This run uses the IHP SG13G2 PDK with a modified .lib file. The gates' delay, capacitance and power values were changed, so the results differ from those of the original IHP SG13G2. The other PDK files (.lef, .gds, wire RC) are unchanged.

[src/rtl/vga_mem_arbiter_pkg.sv]
// Shared types for the VGA memory arbiter: bus-width defaults, aux FSM states, return-tag encoding.
package vga_mem_arbiter_pkg;

    localparam int ADDR_W_DEF = 11;
    localparam int DATA_W_DEF = 8;

    typedef enum logic {
        ST_IDLE = 1'b0,
        ST_ACK  = 1'b1
    } aux_state_t;

    typedef enum logic {
        SRC_PIX = 1'b0,
        SRC_AUX = 1'b1
    } tag_src_t;

    typedef struct packed {
        logic     vld;
        tag_src_t src;
        logic     we;
    } tag_t;

endpackage

[src/rtl/vga_mem_tag_pipe.sv]
// Two-stage shift of access tags so returning memory data can be routed to its requester.
// Latency 2 cycles, no backpressure: a tag advances every clock.
module vga_mem_tag_pipe
    import vga_mem_arbiter_pkg::*;
(
    input  logic i_clk,
    input  logic i_rst,
    input  tag_t i_tag,
    output tag_t o_tag
);

    tag_t r_s1;
    tag_t r_s2;

    always_ff @(posedge i_clk) begin
        if (i_rst) begin
            r_s1 <= '0;
            r_s2 <= '0;
        end else begin
            r_s1 <= i_tag;
            r_s2 <= r_s1;
        end
    end

    assign o_tag = r_s2;

endmodule

[src/rtl/vga_mem_arbiter.sv]
// Fixed-priority arbiter sharing a single-port memory between pixel fetch and an aux port.
// Pixel reads return exactly 2 cycles after grant; aux waits for a pixel-free cycle and flags starvation.
module vga_mem_arbiter
    import vga_mem_arbiter_pkg::*;
#(
    parameter int ADDR_W   = ADDR_W_DEF,
    parameter int DATA_W   = DATA_W_DEF,
    parameter int MAX_WAIT = 1024
) (
    input  logic              i_clk,
    input  logic              i_rst,
    input  logic              i_pix_req,
    input  logic [ADDR_W-1:0] i_pix_addr,
    output logic              o_pix_rvalid,
    output logic [DATA_W-1:0] o_pix_rdata,
    input  logic              i_aux_req,
    input  logic              i_aux_we,
    input  logic [ADDR_W-1:0] i_aux_addr,
    input  logic [DATA_W-1:0] i_aux_wdata,
    output logic              o_aux_ack,
    output logic              o_aux_rvalid,
    output logic [DATA_W-1:0] o_aux_rdata,
    output logic              o_mem_en,
    output logic              o_mem_we,
    output logic [ADDR_W-1:0] o_mem_addr,
    output logic [DATA_W-1:0] o_mem_wdata,
    input  logic [DATA_W-1:0] i_mem_rdata,
    output logic              o_aux_starve
);

    localparam int CNT_W = $clog2(MAX_WAIT + 1);
    localparam logic [CNT_W-1:0] MAX_CNT = CNT_W'(MAX_WAIT);

    aux_state_t        r_state;
    aux_state_t        w_state_nxt;
    logic              w_aux_grant;
    logic              r_mem_en;
    logic              r_mem_we;
    logic [ADDR_W-1:0] r_mem_addr;
    logic [DATA_W-1:0] r_mem_wdata;
    logic              r_pix_rvalid;
    logic [DATA_W-1:0] r_pix_rdata;
    logic              r_aux_rvalid;
    logic [DATA_W-1:0] r_aux_rdata;
    logic [CNT_W-1:0]  r_wait_cnt;
    logic              r_starve;
    tag_t              w_tag_in;
    tag_t              w_tag_out;

    always_ff @(posedge i_clk) begin
        if (i_rst) r_state <= ST_IDLE;
        else       r_state <= w_state_nxt;
    end

    always_comb begin
        w_state_nxt = r_state;
        case (r_state)
            ST_IDLE: if (i_aux_req && !i_pix_req) w_state_nxt = ST_ACK;
            ST_ACK:  w_state_nxt = ST_IDLE;
            default: w_state_nxt = ST_IDLE;
        endcase
    end

    // A request still held in ACK is deliberately invisible, so one request yields one access.
    always_comb begin
        w_aux_grant = (r_state == ST_IDLE) && i_aux_req && !i_pix_req;
        o_aux_ack   = (r_state == ST_ACK);
    end

    always_ff @(posedge i_clk) begin
        if (i_rst) begin
            r_mem_en    <= 1'b0;
            r_mem_we    <= 1'b0;
            r_mem_addr  <= '0;
            r_mem_wdata <= '0;
        end else begin
            r_mem_en <= i_pix_req || w_aux_grant;
            r_mem_we <= w_aux_grant && i_aux_we;
            if (i_pix_req) begin
                r_mem_addr <= i_pix_addr;
            end else if (w_aux_grant) begin
                r_mem_addr  <= i_aux_addr;
                r_mem_wdata <= i_aux_wdata;
            end
        end
    end

    always_comb begin
        w_tag_in.vld = i_pix_req || w_aux_grant;
        w_tag_in.src = i_pix_req ? SRC_PIX : SRC_AUX;
        w_tag_in.we  = w_aux_grant && i_aux_we;
    end

    vga_mem_tag_pipe u_tag_pipe (
        .i_clk (i_clk),
        .i_rst (i_rst),
        .i_tag (w_tag_in),
        .o_tag (w_tag_out)
    );

    always_ff @(posedge i_clk) begin
        if (i_rst) begin
            r_pix_rvalid <= 1'b0;
            r_pix_rdata  <= '0;
            r_aux_rvalid <= 1'b0;
            r_aux_rdata  <= '0;
        end else begin
            r_pix_rvalid <= w_tag_out.vld && (w_tag_out.src == SRC_PIX);
            r_aux_rvalid <= w_tag_out.vld && (w_tag_out.src == SRC_AUX) && !w_tag_out.we;
            if (w_tag_out.vld && (w_tag_out.src == SRC_PIX))
                r_pix_rdata <= i_mem_rdata;
            if (w_tag_out.vld && (w_tag_out.src == SRC_AUX) && !w_tag_out.we)
                r_aux_rdata <= i_mem_rdata;
        end
    end

    // Starvation only raises a flag; the pixel path keeps absolute priority.
    always_ff @(posedge i_clk) begin
        if (i_rst) begin
            r_wait_cnt <= '0;
            r_starve   <= 1'b0;
        end else begin
            if (!i_aux_req || w_aux_grant)
                r_wait_cnt <= '0;
            else if ((r_state == ST_IDLE) && (r_wait_cnt != MAX_CNT))
                r_wait_cnt <= r_wait_cnt + CNT_W'(1);
            if (r_wait_cnt == MAX_CNT)
                r_starve <= 1'b1;
        end
    end

    assign o_mem_en     = r_mem_en;
    assign o_mem_we     = r_mem_we;
    assign o_mem_addr   = r_mem_addr;
    assign o_mem_wdata  = r_mem_wdata;
    assign o_pix_rvalid = r_pix_rvalid;
    assign o_pix_rdata  = r_pix_rdata;
    assign o_aux_rvalid = r_aux_rvalid;
    assign o_aux_rdata  = r_aux_rdata;
    assign o_aux_starve = r_starve;

endmodule

[config.mk]
export PLATFORM = ihp-sg13g2
export DESIGN_NAME = vga_mem_arbiter
export DESIGN_NICKNAME = d
export VERILOG_FILES = /design/src/rtl/vga_mem_arbiter_pkg.sv /design/src/rtl/vga_mem_tag_pipe.sv /design/src/rtl/vga_mem_arbiter.sv
export SDC_FILE = /design/constraint.sdc
export NUM_CORES = 1
export LEC_CHECK = 0
export BUFFER_PORTS_ARGS = -buffer_cell sg13g2_buf_4
export CORE_ASPECT_RATIO = 1.25
export CORE_MARGIN = 17
export CORE_UTILIZATION = 47
export CTS_CLUSTER_DIAMETER = 40
export DETAILED_ROUTE_END_ITERATION = 10
export GPL_ROUTABILITY_DRIVEN = 0
export LIB_FILES = /design/modified/sg13g2_stdcell_typ_1p20V_25C.lib
export PLACE_DENSITY = 0.85
export SETUP_SLACK_MARGIN = 0.1
export SLEW_MARGIN = 0
export SYNTH_ARGS = -nofsm -noshare
export SYNTH_HDL_FRONTEND = slang
export SYNTH_SLANG_ARGS = --single-unit
[constraint.sdc]
create_clock -name i_clk -period 1.11 [get_ports i_clk]
set_clock_uncertainty 0.15 [all_clocks]
set_input_delay 0.1665 -clock i_clk [delete_from_list [all_inputs] [get_ports i_clk]]
set_output_delay 0.1665 -clock i_clk [all_outputs]
set_load 0.02 [all_outputs]
[ihp-sg13g2_excerpts/config.mk]
# Some lines of ihp-sg13g2/config.mk
# The design's config.mk overrides what is set with ?=.
export DONT_USE_CELLS += \
sg13g2_lgcp_1 \
sg13g2_sighold \
sg13g2_slgcp_1 \
sg13g2_dfrbp_2
export MIN_ROUTING_LAYER    ?= Metal2
export MAX_ROUTING_LAYER    ?= Metal5
[ihp-sg13g2_excerpts/tech.lef]
# Some lines of ihp-sg13g2/lef/sg13g2_tech.lef
LAYER Metal2
  TYPE ROUTING ;
  DIRECTION VERTICAL ;
  PITCH 0.48 ;
  WIDTH 0.20 ;
END Metal2
LAYER Metal3
  TYPE ROUTING ;
  DIRECTION HORIZONTAL ;
  PITCH 0.42 ;
  WIDTH 0.20 ;
END Metal3
LAYER Metal4
  TYPE ROUTING ;
  DIRECTION VERTICAL ;
  PITCH 0.48 ;
  WIDTH 0.20 ;
END Metal4
LAYER Metal5
  TYPE ROUTING ;
  DIRECTION HORIZONTAL ;
  PITCH 0.42 ;
  WIDTH 0.20 ;
END Metal5
# Some lines of ihp-sg13g2/lef/sg13g2_stdcell.lef
SITE CoreSite
  CLASS CORE ;
  SIZE 0.48 BY 3.78 ;
END CoreSite
[ihp-sg13g2_excerpts/setRC.tcl]
# Some lines of ihp-sg13g2/setRC.tcl
# Resistance in kohm and capacitance in pF, per um of wire. Final timing uses extracted values instead.
set_layer_rc -layer Metal2 -resistance 2.53519E-03 -capacitance 1.69121E-04
set_layer_rc -layer Metal3 -resistance 1.54329E-03 -capacitance 1.82832E-04
set_layer_rc -layer Metal4 -resistance 6.31424E-04 -capacitance 1.66454E-04
set_layer_rc -layer Metal5 -resistance 6.84051E-04 -capacitance 8.57431E-05
set_wire_rc -signal -resistance 2.07259E-03 -capacitance 1.73072E-04
set_wire_rc -clock -resistance 2.48603E-03 -capacitance 1.44812E-04
[ihp-sg13g2_excerpts/modified/cells.lib]
/* modified .lib (not the original values) */
/* Excerpt of the modified library that the flow read. It holds, for a selection of cell families,
   the type with the most total area after synthesis of the first run. Some cells of the worst setup
   path after layout of the first run are included. Some of that path's arcs have their delay table,
   with only the index points near the path's slews and loads. The other tables are samples, cut to
   their first index points. Everything else is left out. */
/* /design/modified/sg13g2_stdcell_typ_1p20V_25C.lib (modified) */
library (sg13g2_stdcell_typ_1p20V_25C) {
  delay_model : table_lookup;
  capacitive_load_unit (1,pf);
  leakage_power_unit : "1pW";
  time_unit : "1ns";
  voltage_unit : "1V";
  nom_voltage : 1.2;
  power_lut_template (POWER_7x7ds1) {
    variable_1 : input_transition_time;
    variable_2 : total_output_net_capacitance;
  }
  lu_table_template (TIMING_DELAY_7x7ds1) {
    variable_1 : input_net_transition;
    variable_2 : total_output_net_capacitance;
  }
  power_lut_template (passive_POWER_7x1ds1) {
    variable_1 : input_transition_time;
  }
  cell (sg13g2_a21oi_1) {
    area : 9.072;
    cell_leakage_power : 67.5414;
    pin (Y) {
      direction : "output";
      function : "!((A1*A2)+B1)";
      timing () {
        related_pin : "A1";
        timing_sense : negative_unate;
        timing_type : combinational;
        cell_rise (TIMING_DELAY_7x7ds1) {
          index_1 ("0.0186, 0.0966, 0.174");
          index_2 ("0.001, 0.0234, 0.039");
          values ( \
            "0.0403428, 0.153685, 0.231113", \
            "0.0624771, 0.181599, 0.259392", \
            "0.0745935, 0.205069, 0.283852" \
          );
        }
      }
    }
    pin (A1) {
      direction : "input";
      capacitance : 0.00271253;
      rise_capacitance : 0.00268733;
      fall_capacitance : 0.00273773;
    }
    pin (A2) {
      direction : "input";
      capacitance : 0.00274454;
      rise_capacitance : 0.00278624;
      fall_capacitance : 0.00270284;
    }
    pin (B1) {
      direction : "input";
      capacitance : 0.00259046;
      rise_capacitance : 0.00265392;
      fall_capacitance : 0.00252701;
    }
  }
  cell (sg13g2_and2_1) {
    area : 9.072;
    cell_leakage_power : 61.9245;
    pin (X) {
      direction : "output";
      function : "(A*B)";
      timing () {
        related_pin : "A";
        timing_sense : positive_unate;
        timing_type : combinational;
        cell_rise (TIMING_DELAY_7x7ds1) {
          index_1 ("0.0186, 0.0966, 0.174");
          index_2 ("0.001, 0.0234, 0.039");
          values ( \
            "0.078231, 0.159397, 0.210966", \
            "0.116215, 0.198529, 0.250009", \
            "0.141141, 0.22443, 0.276177" \
          );
        }
      }
    }
    pin (A) {
      direction : "input";
      capacitance : 0.00183064;
      rise_capacitance : 0.00183195;
      fall_capacitance : 0.00182933;
    }
    pin (B) {
      direction : "input";
      capacitance : 0.00182601;
      rise_capacitance : 0.00186444;
      fall_capacitance : 0.00178757;
    }
  }
  cell (sg13g2_buf_1) {
    area : 7.2576;
    cell_leakage_power : 69.4997;
    pin (X) {
      direction : "output";
      function : "A";
    }
    pin (A) {
      direction : "input";
      capacitance : 0.00205968;
      rise_capacitance : 0.00208638;
      fall_capacitance : 0.00203299;
    }
  }
  cell (sg13g2_buf_8) {
    area : 23.5872;
    pin (X) {
      direction : "output";
      function : "A";
      timing () {
        related_pin : "A";
        timing_sense : positive_unate;
        timing_type : combinational;
        cell_fall (TIMING_DELAY_7x7ds1) {
          index_1 ("0.0966, 0.174, 0.3294");
          index_2 ("0.001, 0.1872, 0.312");
          values ( \
            "0.105208, 0.175299, 0.212865", \
            "0.131184, 0.203547, 0.241129", \
            "0.168708, 0.246203, 0.283849" \
          );
        }
      }
    }
    pin (A) {
      direction : "input";
      capacitance : 0.00779486;
      rise_capacitance : 0.00792505;
      fall_capacitance : 0.00766468;
    }
  }
  cell (sg13g2_dfrbpq_1) {
    area : 48.9888;
    cell_leakage_power : 290.994;
    pin (Q) {
      direction : "output";
      function : "IQ";
    }
    pin (CLK) {
      direction : "input";
      capacitance : 0.00180029;
      rise_capacitance : 0.00193008;
      fall_capacitance : 0.00164887;
      internal_power () {
        rise_power (passive_POWER_7x1ds1) {
          index_1 ("0.0186, 0.0966, 0.174");
          values ( \
            "0.0112677, 0.0108737, 0.0109006" \
          );
        }
      }
    }
    pin (D) {
      direction : "input";
      capacitance : 0.000922753;
      rise_capacitance : 0.000916195;
      fall_capacitance : 0.000929318;
    }
    pin (RESET_B) {
      direction : "input";
      capacitance : 0.00330633;
      rise_capacitance : 0.00331278;
      fall_capacitance : 0.00330095;
    }
    ff (IQ,IQN) {
      clear : "RESET_B'";
      clocked_on : "CLK";
      next_state : "D";
    }
  }
  cell (sg13g2_dfrbpq_2) {
    area : 50.8032;
    pin (Q) {
      direction : "output";
      function : "IQ";
      timing () {
        related_pin : "CLK";
        timing_sense : non_unate;
        timing_type : rising_edge;
        cell_fall (TIMING_DELAY_7x7ds1) {
          index_1 ("0.0186, 0.0966");
          index_2 ("0.001, 0.0468");
          values ( \
            "0.200155, 0.275003", \
            "0.245248, 0.320009" \
          );
        }
      }
    }
    pin (CLK) {
      direction : "input";
      capacitance : 0.00180639;
      rise_capacitance : 0.0019364;
      fall_capacitance : 0.00165471;
    }
    pin (D) {
      direction : "input";
      capacitance : 0.000925132;
      rise_capacitance : 0.000918664;
      fall_capacitance : 0.000931606;
    }
    pin (RESET_B) {
      direction : "input";
      capacitance : 0.00333497;
      rise_capacitance : 0.0033417;
      fall_capacitance : 0.00332936;
    }
    ff (IQ,IQN) {
      clear : "RESET_B'";
      clocked_on : "CLK";
      next_state : "D";
    }
  }
  cell (sg13g2_inv_1) {
    area : 5.4432;
    cell_leakage_power : 44.7323;
    pin (Y) {
      direction : "output";
      function : "!(A)";
      timing () {
        related_pin : "A";
        timing_sense : negative_unate;
        timing_type : combinational;
        cell_rise (TIMING_DELAY_7x7ds1) {
          index_1 ("0.0186, 0.0966");
          index_2 ("0.001, 0.0234");
          values ( \
            "0.0207703, 0.0857459", \
            "0.0402317, 0.128653" \
          );
        }
      }
    }
    pin (A) {
      direction : "input";
      capacitance : 0.00232263;
      rise_capacitance : 0.00236455;
      fall_capacitance : 0.00228073;
    }
  }
  cell (sg13g2_mux2_1) {
    area : 18.144;
    cell_leakage_power : 105.926;
    pin (X) {
      direction : "output";
      function : "(!S*A0)+(S*A1)";
      timing () {
        related_pin : "A0";
        timing_sense : positive_unate;
        timing_type : combinational;
        cell_rise (TIMING_DELAY_7x7ds1) {
          index_1 ("0.0186, 0.0966, 0.174");
          index_2 ("0.001, 0.0234");
          values ( \
            "0.055989, 0.106037", \
            "0.081157, 0.13144", \
            "0.0982836, 0.1492" \
          );
        }
      }
    }
    pin (A0) {
      direction : "input";
      capacitance : 0.00183516;
      rise_capacitance : 0.00186319;
      fall_capacitance : 0.00180713;
    }
    pin (A1) {
      direction : "input";
      capacitance : 0.00190384;
      rise_capacitance : 0.00193175;
      fall_capacitance : 0.00187593;
    }
    pin (S) {
      direction : "input";
      capacitance : 0.0033332;
      rise_capacitance : 0.00336375;
      fall_capacitance : 0.00330266;
    }
  }
  cell (sg13g2_nand2_1) {
    area : 7.2576;
    cell_leakage_power : 32.4982;
    pin (Y) {
      direction : "output";
      function : "!(A*B)";
      internal_power () {
        related_pin : "B";
        rise_power (POWER_7x7ds1) {
          index_1 ("0.0186, 0.0966, 0.174");
          index_2 ("0.001, 0.0234, 0.039");
          values ( \
            "0.00253196, 0.00272346, 0.00269143", \
            "0.00233394, 0.00254677, 0.00255351", \
            "0.00248495, 0.00246672, 0.00251489" \
          );
        }
      }
    }
    pin (A) {
      direction : "input";
      capacitance : 0.00274163;
      rise_capacitance : 0.00278126;
      fall_capacitance : 0.00270201;
    }
    pin (B) {
      direction : "input";
      capacitance : 0.00282921;
      rise_capacitance : 0.00294123;
      fall_capacitance : 0.00271719;
    }
  }
  cell (sg13g2_nand3b_1) {
    area : 12.7008;
    pin (Y) {
      direction : "output";
      function : "!(!A_N*B*C)";
      timing () {
        related_pin : "A_N";
        timing_sense : positive_unate;
        timing_type : combinational;
        cell_fall (TIMING_DELAY_7x7ds1) {
          index_1 ("0.0186, 0.0966");
          index_2 ("0.001, 0.0234");
          values ( \
            "0.0632029, 0.177667", \
            "0.0893985, 0.203879" \
          );
        }
      }
    }
    pin (A_N) {
      direction : "input";
      capacitance : 0.00211143;
      rise_capacitance : 0.00213989;
      fall_capacitance : 0.00208296;
    }
    pin (B) {
      direction : "input";
      capacitance : 0.00282444;
      rise_capacitance : 0.00292485;
      fall_capacitance : 0.00272401;
    }
    pin (C) {
      direction : "input";
      capacitance : 0.00284035;
      rise_capacitance : 0.00295559;
      fall_capacitance : 0.0027251;
    }
  }
  cell (sg13g2_nor2_1) {
    area : 7.2576;
    cell_leakage_power : 53.9003;
    pin (Y) {
      direction : "output";
      function : "!(A+B)";
      timing () {
        related_pin : "B";
        timing_sense : negative_unate;
        timing_type : combinational;
        cell_rise (TIMING_DELAY_7x7ds1) {
          index_1 ("0.0186, 0.0966");
          index_2 ("0.001, 0.0234");
          values ( \
            "0.0396969, 0.18803", \
            "0.0653165, 0.227571" \
          );
        }
      }
      internal_power () {
        related_pin : "B";
        rise_power (POWER_7x7ds1) {
          index_1 ("0.0186, 0.0966");
          index_2 ("0.001, 0.0234, 0.039");
          values ( \
            "0.0023832, 0.00282896, 0.00283163", \
            "0.0022942, 0.00255872, 0.00259661" \
          );
        }
      }
    }
    pin (A) {
      direction : "input";
      capacitance : 0.00206766;
      rise_capacitance : 0.00204828;
      fall_capacitance : 0.00208704;
    }
    pin (B) {
      direction : "input";
      capacitance : 0.00198496;
      rise_capacitance : 0.00203508;
      fall_capacitance : 0.00193483;
    }
  }
  cell (sg13g2_or2_1) {
    area : 9.072;
    cell_leakage_power : 65.4901;
    pin (X) {
      direction : "output";
      function : "(A+B)";
      timing () {
        related_pin : "A";
        timing_sense : positive_unate;
        timing_type : combinational;
        cell_rise (TIMING_DELAY_7x7ds1) {
          index_1 ("0.0186, 0.0966");
          index_2 ("0.001, 0.0234, 0.039");
          values ( \
            "0.037202, 0.0807451, 0.109411", \
            "0.0617301, 0.105618, 0.134319" \
          );
        }
      }
    }
    pin (A) {
      direction : "input";
      capacitance : 0.00162938;
      rise_capacitance : 0.00162314;
      fall_capacitance : 0.00163561;
    }
    pin (B) {
      direction : "input";
      capacitance : 0.0015161;
      rise_capacitance : 0.00155031;
      fall_capacitance : 0.00148188;
    }
  }
  cell (sg13g2_tiehi) {
    area : 7.2576;
    cell_leakage_power : 22.0651;
    pin (L_HI) {
      direction : "output";
      function : "1";
    }
  }
  cell (sg13g2_xnor2_1) {
    area : 14.5152;
    cell_leakage_power : 146.075;
    pin (Y) {
      direction : "output";
      function : "!(A^B)";
      timing () {
        related_pin : "B";
        timing_sense : non_unate;
        timing_type : combinational;
        cell_fall (TIMING_DELAY_7x7ds1) {
          index_1 ("0.0966, 0.174");
          index_2 ("0.001, 0.0234");
          values ( \
            "0.0432196, 0.111083", \
            "0.0533267, 0.130996" \
          );
        }
      }
    }
    pin (A) {
      direction : "input";
      capacitance : 0.00539692;
      rise_capacitance : 0.00542878;
      fall_capacitance : 0.00536506;
    }
    pin (B) {
      direction : "input";
      capacitance : 0.00488478;
      rise_capacitance : 0.00490523;
      fall_capacitance : 0.00486433;
    }
  }
}
Results with the modified .lib:
# ---- Cells and area after synthesis of the first run, for the excerpt's cell types
# cell count total_area_um2
set synth_cells_by_type {}
lappend synth_cells_by_type {dfrbpq_1 56 2743.4}
lappend synth_cells_by_type {nand2_1 52 377.4}
lappend synth_cells_by_type {nor2_1 41 297.6}
lappend synth_cells_by_type {a21oi_1 27 244.9}
lappend synth_cells_by_type {mux2_1 12 217.7}
lappend synth_cells_by_type {xnor2_1 9 130.6}
lappend synth_cells_by_type {buf_1 10 72.6}
lappend synth_cells_by_type {inv_1 6 32.7}
lappend synth_cells_by_type {nand3b_1 2 25.4}
lappend synth_cells_by_type {and2_1 2 18.1}
lappend synth_cells_by_type {or2_1 2 18.1}
lappend synth_cells_by_type {tiehi 1 7.3}
lappend synth_cells_by_type {{types not in the excerpt (10)} 38 388.3}
lappend synth_cells_by_type {total 258 4574.1}

# ---- Slew, load and delay along the final worst setup path of the first run
# Extracted parasitics: loads include the wires, and delays are computed at the effective capacitance, not at the whole load.
dict set report layout_launch {
  path_kind {flip-flop to flip-flop}
  launch_clk_at_ns 0.2313
}
# cell arc edge_in_out wire_delay_in_ns in_slew_ns load_cap_pF arc_delay_ns out_arrival_ns
set layout_path_arcs {}
lappend layout_path_arcs {dfrbpq_2 {CLK to Q} {rise to fall} 0.0000 0.0430 0.0173 0.2408 0.4721}
lappend layout_path_arcs {nand3b_1 {A_N to Y} {fall to fall} 0.0002 0.0471 0.0141 0.1395 0.6117}
lappend layout_path_arcs {buf_8 {A to X} {fall to fall} 0.0002 0.1153 0.0272 0.1213 0.7332}
lappend layout_path_arcs {nor4_2 {D to Y} {fall to rise} 0.0005 0.0300 0.0077 0.1194 0.8530}
lappend layout_path_arcs {xnor2_1 {B to Y} {rise to fall} 0.0001 0.1426 0.0046 0.0611 0.9142}
lappend layout_path_arcs {nor2_1 {B to Y} {fall to rise} 0.0000 0.0322 0.0040 0.0643 0.9786}
dict set report layout_path_end {
  arrival_time_ns 0.9786
  t_required_ns 1.0484
  path_slack_ns 0.0699
}

Results with the modified .lib:
==> results.sh, run 1 <==
export IMPL_status="finished with violations"
export IMPL_violations="negative hold slack"
export IMPL_critPathMaxFanout=6
export IMPL_cts_hold_fix_buffers=18
export IMPL_drv_fanout=0
export IMPL_track_usage_pct=7.994
export IMPL_drv_cap=0
export IMPL_clk_pin_slew_ns=0.05
export IMPL_worst_pin_slew_ns=0.1926
export IMPL_core_area_mm2=0.009297
export IMPL_route_metal3_wl_um=3514
export IMPL_crit_start="o_aux_ack"
export IMPL_slew_violations=0
export IMPL_clock_sinks=56
export IMPL_fmax_mhz=961.4
export IMPL_drc=0
export IMPL_cts_tree="done"
export IMPL_yosysSeqAreaShare_pct=59.98
export IMPL_max_slew_margin_pct=92.32
export IMPL_root_buffer="buf_4"
export IMPL_syn_inst=258
export IMPL_dr_pass1_iters=4
export IMPL_arrival_ns=0.98
export IMPL_avgSynthCellArea_um2=17.73
export IMPL_start_util_pct=49.20
export IMPL_ys_types=22
export IMPL_vias=2300
export IMPL_grt_setup_unrepaired="true"
export IMPL_drt_metal2_wl_um=6391
export IMPL_setup_violations=0
export IMPL_power_per_cell_area_mw_per_mm2=570.1
export IMPL_fin_crit_ns=1.040
export IMPL_hold_ws_ns=-0.01665
export IMPL_cp_start_kind="flop"
export IMPL_fillers=400
export IMPL_antenna_found_initial=0
export IMPL_grt_max_degree=9
export IMPL_regArea_mm2=0.002756
export IMPL_avgRoutedWirePerCell_um=23.14
export IMPL_multi_input_comb_area_mm2=0.001762
export IMPL_htree_levels=3
export IMPL_dp_hpwl_um=7736
export IMPL_clock_path_buffers=2
export IMPL_crit_required_ns=1.05
export IMPL_syn_cell_area_mm2=0.004574
export IMPL_die_x_um=122.2
export IMPL_mostFrequentLayoutCell="buf_4"
export IMPL_final_cell_mix="92 x buf_4, 56 x tiehi, 51 x nand2_1"
export IMPL_finalCritPeriodShare_pct=93.71
export IMPL_antenna_cells=0
export IMPL_area_growth_pct=50.65
export IMPL_clk_insertion_delay_late_ns=0.24
export IMPL_drt_total_wl_um=10280
export IMPL_worstSetupEndpointType="flop"
export IMPL_hold_violations=1
export IMPL_grt_pass1_vias=2266
export IMPL_cellLeakagePower_uw=0.09745
export IMPL_numPortBuffers=83
export IMPL_avgViaCountPerCell=5.180
export IMPL_r2r_start="o_aux_ack"
export IMPL_dieArea_mm2=0.01764
export IMPL_ant_nets=0
export IMPL_ys_ff_latch=56
export IMPL_cts_buffers=9
export IMPL_num_rows=28
export IMPL_overflow=0
export IMPL_grt_pass1_wl_um=15640
export IMPL_ys_warn_count=1
export IMPL_nNetsFinal=482
export IMPL_tap_cells=0
export IMPL_drtIter0Drc=208
export IMPL_num_io_pins=84
export IMPL_utilization_pct=74.12
export IMPL_metal4_length_um=369
export IMPL_peakVddDrop_mv=8.393
export IMPL_min_path_type="in2reg"
export IMPL_hp_start="i_aux_req"
export IMPL_routed_top_layer="Metal4"
export IMPL_drive_gt1_share_pct=28.83
export IMPL_die_h_um=144.3
export IMPL_path_class="reg2reg"
==> critical path: stages (launching register included) <==
cell and delay (ns):
dfrbpq_2 0.24, nand3b_1 0.14, buf_8 0.12, nor4_2 0.12, xnor2_1 0.06, nor2_1 0.06
==> power by group <==
part	switching [uW]	internal (uW)	total, uW
clock network	347	309	656
logic	172	215	387
registers	23.4	2860	2890
==> layer usage <==
| metal | GRT usage, % | vias up |
|---|---|---|
| Metal3 | 9.672 | 65 |
| Metal5 | 0 | - |
| Metal2 | 23.32 | 1034 |
| Metal4 | 0.1767 | 0 |
| Metal1 | - | 1201 |
==> synth_stat cells <==
cell type,n,area [um^2]
nand4_1,2,21.77
inv_1,6,32.66
buf_1,10,72.58
buf_4,3,43.55
nor4_2,1,21.77
dfrbpq_1,56,2743
nand2b_1,2,18.14
tiehi,1,7.258
nor4_1,4,43.55
nor3_1,15,136.1
a21oi_1,27,244.9
buf_2,1,9.072
nor2b_1,6,54.43
nor2_1,41,297.6
nand2_1,52,377.4
a21o_1,1,12.70
or2_1,2,18.14
nand3b_1,2,25.40
mux2_1,12,217.7
nand3_1,3,27.22
xnor2_1,9,130.6
and2_1,2,18.14
==> what timing repair did <==
item | CTS | global route
hold endpoints to repair | 27 | 1
gates resized for setup | 11 | 20
setup buffers | 5 | 2
pin swaps | 3 | 5
endpoints found under the setup margin | 20 | 43
==> layout make-up <==
cell class,instances,share of cell area (%)
inverters,6,0.5003
flip-flops and latches,56,39.99
repair buffers,129,25.41
clock buffers,16,2.633
tie cells,56,5.898
multi-input cells,181,25.57
==> logic make-up (layout without fill, tap and decap cells) <==
logic type / count (synthesis) / count (layout) / share of synthesized area, %
multiplexers: 12 / 12 / 4.760
flip-flops: 56 / 56 / 59.98
AO/OA/AOI/OAI: 28 / 28 / 5.633
XOR/XNOR: 9 / 9 / 2.856
buffers and inverters: 20 / 151 / 3.451
other: 1 / 56 / 0.1587
AND/OR/NAND/NOR: 132 / 132 / 23.17
==> registers in the layout (all words and copies together) (netlist names) <==
signal,count
o_aux_starve,1
o_mem_wdata,8
u_tag_pipe.r_s1,3
r_wait_cnt,11
o_pix_rvalid,1
o_aux_ack,1
u_tag_pipe.o_tag,3
o_aux_rdata,8
o_mem_addr,11
o_aux_rvalid,1
o_pix_rdata,8
==> final timing paths <==
kind                            slack, ns                  end  cells past startpoint
worst max register to register       0.07        r_wait_cnt[7]                      5
worst max-delay path                 0.07        r_wait_cnt[7]                      5
worst min-delay path                -0.02            o_aux_ack                      3
worst min register to register       0.15  u_tag_pipe.o_tag[1]                      1
==> per-stage QoR <==
step	setup TNS [ns]	setup WS (ns)	area [um^2]	total power, uW	std cells
2_1_floorplan	0	0.09385	4986	3076	313
3_3_place_gp	0	0.05476	6236	3249	403
3_5_place_dp	-0.02239	-0.02239	6236	3260	403
4_1_cts	0	0.08292	6797	3930	442
5_1_grt	0	0.02511	6891	4064	444
6_report	0	0.06987	6891	3928	444
Note: power is estimated with default switching activity, not from simulation.
==> run 2: changes to the inputs <==
--- a/config.mk
+++ b/config.mk
@@ -5,6 +5,7 @@
 export SDC_FILE = /design/constraint.sdc
 export NUM_CORES = 1
 export LEC_CHECK = 0
+export ABC_AREA = 1
 export BUFFER_PORTS_ARGS = -buffer_cell sg13g2_buf_4
 export CORE_ASPECT_RATIO = 1.25
 export CORE_MARGIN = 17
==> constraint.sdc (replaced) <==
create_clock -name i_clk -period 1.11 [get_ports i_clk]
set_clock_uncertainty 0.15 [all_clocks]
set_input_delay 0.1665 -clock i_clk [delete_from_list [all_inputs] [get_ports i_clk]]
set_output_delay 0.1665 -clock i_clk [all_outputs]
set_load 0.1 [all_outputs]
Results with the modified .lib:
==> run 2 against run 1 <==
The flow finishes with violations (negative setup slack). Synthesized cell count increased by 3.1%. Via count increased by 14%. Routed wire length increased by 24%. First-iteration DRC count decreased by 18%. Synthesized area increased by 2.0%. Clock power increased by 2%. Critical path type unchanged. Largest cell class is now non-clock buffers. Highest routed layer unchanged.
==> results.sh, run 2 <==
export IMPL_syn_inst=266
export IMPL_cp_start_kind="flop"
export IMPL_grt_pass1_wl_um=17450
export IMPL_peakVddDrop_mv=6.906
export IMPL_final_cell_mix="72 x buf_4, 56 x tiehi, 49 x buf_1"
export IMPL_power_share_sequential_pct=66.9
export IMPL_vias=2631
export IMPL_ys_ff_latch=56
export IMPL_regArea_mm2=0.002791
export IMPL_cellLeakagePower_uw=0.1002
export IMPL_clock_path_buffers=2
export IMPL_synthTopCellsByCount="56 x dfrbpq_1, 45 x a21oi_1, 35 x inv_1, 35 x o21ai_1, 24 x nand2_1"
export IMPL_multi_input_comb_area_mm2=0.001595
export IMPL_root_buffer="buf_4"
export IMPL_slowest_stage="dfrbpq_2"
export IMPL_fmax_mhz=828.0
export IMPL_dr_pass1_iters=4
export IMPL_core_area_mm2=0.009399
export IMPL_mostFrequentLayoutCell="buf_4"
export IMPL_min_path_type="in2reg"
export IMPL_area_growth_pct=72.07
export IMPL_dp_hpwl_um=8009
export IMPL_finalCritPeriodShare_pct=108.8
export IMPL_crit_required_ns=1.06
export IMPL_hold_ws_ns=0.002276
export IMPL_drv_fanout=0
export IMPL_antenna_cells=0
export IMPL_grt_max_degree=9
export IMPL_drc=0
export IMPL_slew_violations=0
export IMPL_path_class="reg2reg"
export IMPL_drtIter0Drc=171
export IMPL_pwr_share_clk_pct=15.3
export IMPL_clk_pin_slew_ns=0.05
export IMPL_arrival_ns=1.15
export IMPL_overflow=0
export IMPL_synth_area_leaders="dfrbpq_1 59%, a21oi_1 8.8%, o21ai_1 6.8%"
export IMPL_drv_cap=0
export IMPL_fin_ws_ns=-0.09771
export IMPL_metal4_length_um=688
export IMPL_drt_metal2_wl_um=7933
export IMPL_cts_hold_fix_buffers=19
export IMPL_p_sw_uw=845.4
export IMPL_drive_gt1_share_pct=36.13
export IMPL_hold_violations=0
export IMPL_cts_tree="done"
export IMPL_worstSetupEndpointType="flop"
export IMPL_cts_buffers=9
export IMPL_slowest_delay_ns=0.25
export IMPL_synth_ff_type="dfrbpq_1"
export IMPL_p_sw_share_pct=19.31
export IMPL_die_h_um=145.4
export IMPL_grt_setup_unrepaired="true"
export IMPL_p_int_uw=3533
export IMPL_numPortBuffers=83
export IMPL_avgViaCountPerCell=5.251
export IMPL_critPathMaxFanout=3
export IMPL_cp_cell_sequence="nand2_2, nor2b_2, nand3_1, nor2b_2, buf_2, xor2_1, nand2_1, a21oi_1"
export IMPL_critical_path_buf_inv_count=1
export IMPL_worst_pin_slew_ns=0.1779
export IMPL_crit_top_cell="nor2b_2"
export IMPL_ys_warn_count=1
export IMPL_dieArea_mm2=0.01790
export IMPL_fin_crit_ns=1.208
export IMPL_syn_cell_area_mm2=0.004665
export IMPL_htree_levels=3
export IMPL_start_util_pct=49.63
export IMPL_die_x_um=123.1
export IMPL_tap_cells=0
export IMPL_synthMostInstantiatedCell="dfrbpq_1"
export IMPL_drt_total_wl_um=12780
export IMPL_synth_largest_area_cell="dfrbpq_1"
export IMPL_crit_family="simple AND/OR/NAND/NOR gates"
export IMPL_clock_sinks=56
export IMPL_fillers=284
export IMPL_max_slew_margin_pct=92.90
export IMPL_num_rows=28
export IMPL_status="finished with violations"
export IMPL_avgRoutedWirePerCell_um=25.51
export IMPL_grt_pass1_vias=2522
export IMPL_nNetsFinal=539
export IMPL_avgSynthCellArea_um2=17.54
export IMPL_ys_types=24
export IMPL_ant_nets=0
export IMPL_total_power_uw=4378
export IMPL_synth_top_cell_area_share_pct=58.81
export IMPL_yosysSeqAreaShare_pct=58.81
export IMPL_power_per_cell_area_mw_per_mm2=545.5
export IMPL_route_metal3_wl_um=4160
export IMPL_violations="negative setup slack"
export IMPL_dp_slack_ns=-0.01997
export IMPL_track_usage_pct=8.768
export IMPL_clk_insertion_delay_late_ns=0.24
export IMPL_setup_violations=12
export IMPL_num_io_pins=84
export IMPL_comb_power_share_pct=17.8
export IMPL_antenna_found_initial=0
[run 2: cell count changes in the layout (fill, tap and decap cells not counted), moves of 20 or more]
cell / before / now
nor2_1: 36 / 4
buf_1: 24 / 49
o21ai_1: 0 / 35
buf_4: 92 / 72
inv_1: 5 / 33
nand2_1: 51 / 17
buf_8: 2 / 35
[run 2: cell families (layout without fill, tap and decap cells)]
group	Yosys count	count (layout)	synth area share [%]
AND/OR/NAND/NOR	53	53	9.529
XOR/XNOR	10	10	3.112
AO/OA/AOI/OAI	81	81	15.87
multiplexers	11	11	4.278
buffers and inverters	54	234	8.246
other	1	56	0.1556
flip-flops	56	56	58.81
[run 2: per-layer routing]
metal / share of wire [%] / up-vias / track usage [%]
Metal1: - / 1327 / -
Metal3: 33 / 101 / 10.03
Metal5: 0 / - / 0
Metal4: 5.4 / 0 / 0.1567
Metal2: 62 / 1203 / 27.26
[run 2: worst register-to-register path, stage by stage (launching register included)]
cell	delay, ns
dfrbpq_2	0.25
nand2_2	0.06
nor2b_2	0.10
nand3_1	0.12
nor2b_2	0.11
buf_2	0.11
xor2_1	0.06
nand2_1	0.04
a21oi_1	0.06
[run 2: layout make-up]
class,count,share of cell area (%)
Sequential cell,56,34.76
Tie cell,56,5.063
Timing Repair Buffer,179,35.22
Multi-Input combinational cell,155,19.87
Inverter,39,2.825
Clock buffer,16,2.260
[run 2: per-stage QoR]
stage | TNS (ns) | cells | instance area, um^2 | util [%]
finish | -0.6504 | 501 | 8027 | 85.41
detailed placement | -0.05271 | 429 | 6537 | 69.56
global placement | 0 | 429 | 6537 | 69.56
floorplan | -1.370 | 321 | 5113 | -
CTS | 0 | 490 | 7383 | 78.55
global route | -1.663 | 501 | 8027 | 85.41
[run 2: timing repair]
action	CTS	global route
resized for setup	29	60
setup buffers	26	11
hold endpoints to repair	29	2
pin swaps	13	13
endpoints found under the setup margin	36	69
[run 2: path summary, 6_finish.rpt]
path,depth (start not counted),end,from,slack (ns)
setup reg to reg,8,r_wait_cnt[8],r_wait_cnt[1],-0.1
hold / removal,3,r_wait_cnt[2],i_aux_req,0.002
setup / recovery,8,r_wait_cnt[8],r_wait_cnt[1],-0.1
hold reg to reg,2,o_mem_addr[4],o_mem_addr[4],0.18
[run 2: power by group through the flow]
stage          Combinational [uW]  Sequential (uW)  Clock (uW)
2_1_floorplan                 147             3210           0
3_3_place_gp                  597             2950           0
3_5_place_dp                  608             2950           0
4_1_cts                       672             2920         667
5_1_grt                       822             2930         754
6_report                      780             2930         669
==> run 3: changes to the inputs <==
--- a/config.mk
+++ b/config.mk
@@ -7,14 +7,16 @@
 export LEC_CHECK = 0
 export ABC_AREA = 1
 export BUFFER_PORTS_ARGS = -buffer_cell sg13g2_buf_4
+export CELL_PAD_IN_SITES_DETAIL_PLACEMENT = 1
+export CELL_PAD_IN_SITES_GLOBAL_PLACEMENT = 2
 export CORE_ASPECT_RATIO = 1.25
 export CORE_MARGIN = 17
-export CORE_UTILIZATION = 47
+export CORE_UTILIZATION = 30
 export CTS_CLUSTER_DIAMETER = 40
 export DETAILED_ROUTE_END_ITERATION = 10
 export GPL_ROUTABILITY_DRIVEN = 0
 export LIB_FILES = /design/modified/sg13g2_stdcell_typ_1p20V_25C.lib
-export PLACE_DENSITY = 0.85
+export PLACE_DENSITY = 0.84
 export SETUP_SLACK_MARGIN = 0.1
 export SLEW_MARGIN = 0
 export SYNTH_ARGS = -nofsm -noshare
Results with the modified .lib:
==> run 3 against run 2 <==
The run still ends with negative setup slack unresolved. Cell area grew 2.3%. Register-to-register slack improved by 0.07 ns. Sequential power barely moved.
==> results.sh, run 3 (synthesis results as in run 2) <==
export IMPL_grt_use_metal2_pct=18.26
export IMPL_vias=2367
export IMPL_drv_fanout=0
export IMPL_avgRoutedWirePerCell_um=23.48
export IMPL_cp_start_kind="flop"
export IMPL_overflow=0
export IMPL_antenna_cells=0
export IMPL_area_growth_pct=76.04
export IMPL_fin_ws_ns=-0.02289
export IMPL_path_class="reg2reg"
export IMPL_crit_family="simple AND/OR/NAND/NOR gates"
export IMPL_grt_pass1_wl_um=17430
export IMPL_status="finished with violations"
export IMPL_cp_depth=8
export IMPL_drt_total_wl_um=11860
export IMPL_root_buffer="buf_4"
export IMPL_slowest_stage="dfrbpq_2"
export IMPL_grt_setup_unrepaired="true"
export IMPL_worstSetupEndpointType="flop"
export IMPL_reg2regPathDepth=8
export IMPL_top_usage_layer="Metal2"
export IMPL_numPortBuffers=83
export IMPL_grtUsagemetal4_pct=0
export IMPL_dp_hpwl_um=8569
export IMPL_worst_pin_slew_ns=0.1652
export IMPL_finalCritPeriodShare_pct=102.1
export IMPL_fmax_mhz=882.7
export IMPL_grt_max_degree=9
export IMPL_cp_endpoint="r_wait_cnt[10]"
export IMPL_die_h_um=173.4
export IMPL_core_area_mm2=0.01509
export IMPL_avgViaCountPerCell=4.687
export IMPL_htree_levels=3
export IMPL_num_io_pins=84
export IMPL_hold_depth=4
export IMPL_grt_pass1_vias=2532
export IMPL_max_slew_margin_pct=93.41
export IMPL_clock_path_buffers=2
export IMPL_crit_start="r_wait_cnt[1]"
export IMPL_tap_cells=0
export IMPL_dieArea_mm2=0.02524
export IMPL_drv_cap=0
export IMPL_drive_gt1_share_pct=40.40
export IMPL_r2r_start="r_wait_cnt[1]"
export IMPL_ant_nets=0
export IMPL_grtUsagemetal3_pct=7.853
export IMPL_min_path_type="in2reg"
export IMPL_cts_tree="done"
export IMPL_mostFrequentLayoutCell="buf_8"
export IMPL_setup_violations=3
export IMPL_violations="negative setup slack"
export IMPL_power_per_cell_area_mw_per_mm2=535.0
export IMPL_slew_violations=0
export IMPL_hold_ws_ns=0.03827
export IMPL_die_x_um=145.5
export IMPL_drtIter0Drc=100
export IMPL_r2r_end="r_wait_cnt[10]"
export IMPL_hp_start="i_rst"
export IMPL_peakVddDrop_mv=6.327
export IMPL_total_power_uw=4393
export IMPL_dr_pass1_iters=4
export IMPL_hold_violations=0
export IMPL_critPathMaxFanout=3
export IMPL_num_rows=36
export IMPL_clock_sinks=56
export IMPL_final_cell_mix="59 x buf_8, 57 x buf_1, 56 x tiehi"
export IMPL_cp_cell_sequence="nand2_2, nor2b_2, nand3_1, nor2b_2, nand3_1, xnor2_1, nand2_2, a21oi_2"
export IMPL_clk_pin_slew_ns=0.05
export IMPL_r2r_slack_ns=-0.02
export IMPL_drc=0
export IMPL_cellLeakagePower_uw=0.2080
export IMPL_start_util_pct=30.92
export IMPL_track_usage_pct=6.202
export IMPL_crit_required_ns=1.06
export IMPL_antenna_found_initial=0
export IMPL_arrival_ns=1.09
export IMPL_fin_crit_ns=1.133
export IMPL_clk_insertion_delay_late_ns=0.24
export IMPL_nNetsFinal=543
export IMPL_critical_path_buf_inv_count=0
export IMPL_slowest_delay_ns=0.24
export IMPL_cts_buffers=9
export IMPL_dp_slack_ns=-0.03319
export IMPL_tns_ns=-0.04987
export IMPL_fillers=983
-- run 3: cell types whose count changed in the layout (fill, tap and decap cells not counted), moves of 5 or more --
cell      before  now
buf_8         35   59
nand2_1       17    9
buf_4         72   51
buf_16         8    3
a21oi_2        1    9
buf_1         49   57
dfrbpq_1      30   24
dfrbpq_2      26   32
nand2_2       10   18
a21oi_1       45   37
-- run 3: timing repair --
item,in CTS,in global routing
setup endpoints to repair,50,89
cloned,0,0
setup buffers,23,13
hold endpoints to repair,27,0
gates resized for setup,70,65
hold buffers,19,0
pin swaps,16,24
-- run 3: stage by stage --
stage / util, % / instance area [um^2] / cells
floorplan: - / 5113 / 321
global placement: 43.31 / 6535 / 434
detailed placement: 43.31 / 6535 / 434
CTS: 50.47 / 7615 / 492
global route: 54.43 / 8212 / 505
finish: 54.43 / 8212 / 505
-- run 3: worst min path at each step --
| stage | end |
|---|---|
| CTS | o_mem_addr[10] |
| global placement | u_tag_pipe.o_tag[1] |
| global route | r_wait_cnt[10] |
| finish | o_mem_addr[10] |
| detailed placement | u_tag_pipe.o_tag[1] |
| floorplan | u_tag_pipe.r_s1[0] |
-- run 3: worst reg2reg max path, delay by kind of cell (launching register included) --
family	cells	stage delay, ns
and+or+nand+nor	6	0.49
DFF	1	0.24
xor gates and xnor gates	1	0.06
AOI/OAI and AO/OA	1	0.05
-- run 3: layout make-up --
type                            instances  area (um^2)  area share, %
Timing Repair Buffer                  183         2901          35.33
Multi-Input combinational cell        155         1689          20.57
Tie cell                               56        406.4          4.949
Sequential cell                        56         2801          34.11
Inverter                               39        232.2          2.828
Clock buffer                           16        181.4          2.209
-- run 3: where the power goes --
group	switching [uW]	internal [uW]	total [uW]
combinational	439	344	783
sequential	42.7	2890	2940
clock	364	309	673
total	845	3550	4390
-- run 3: layer usage --
metal	up-vias	share of wire, %	routed length [um]
Metal1	1326	-	-
Metal2	1029	65	7714
Metal3	12	34	4047
Metal4	0	0.80	95
Metal5	-	0	0
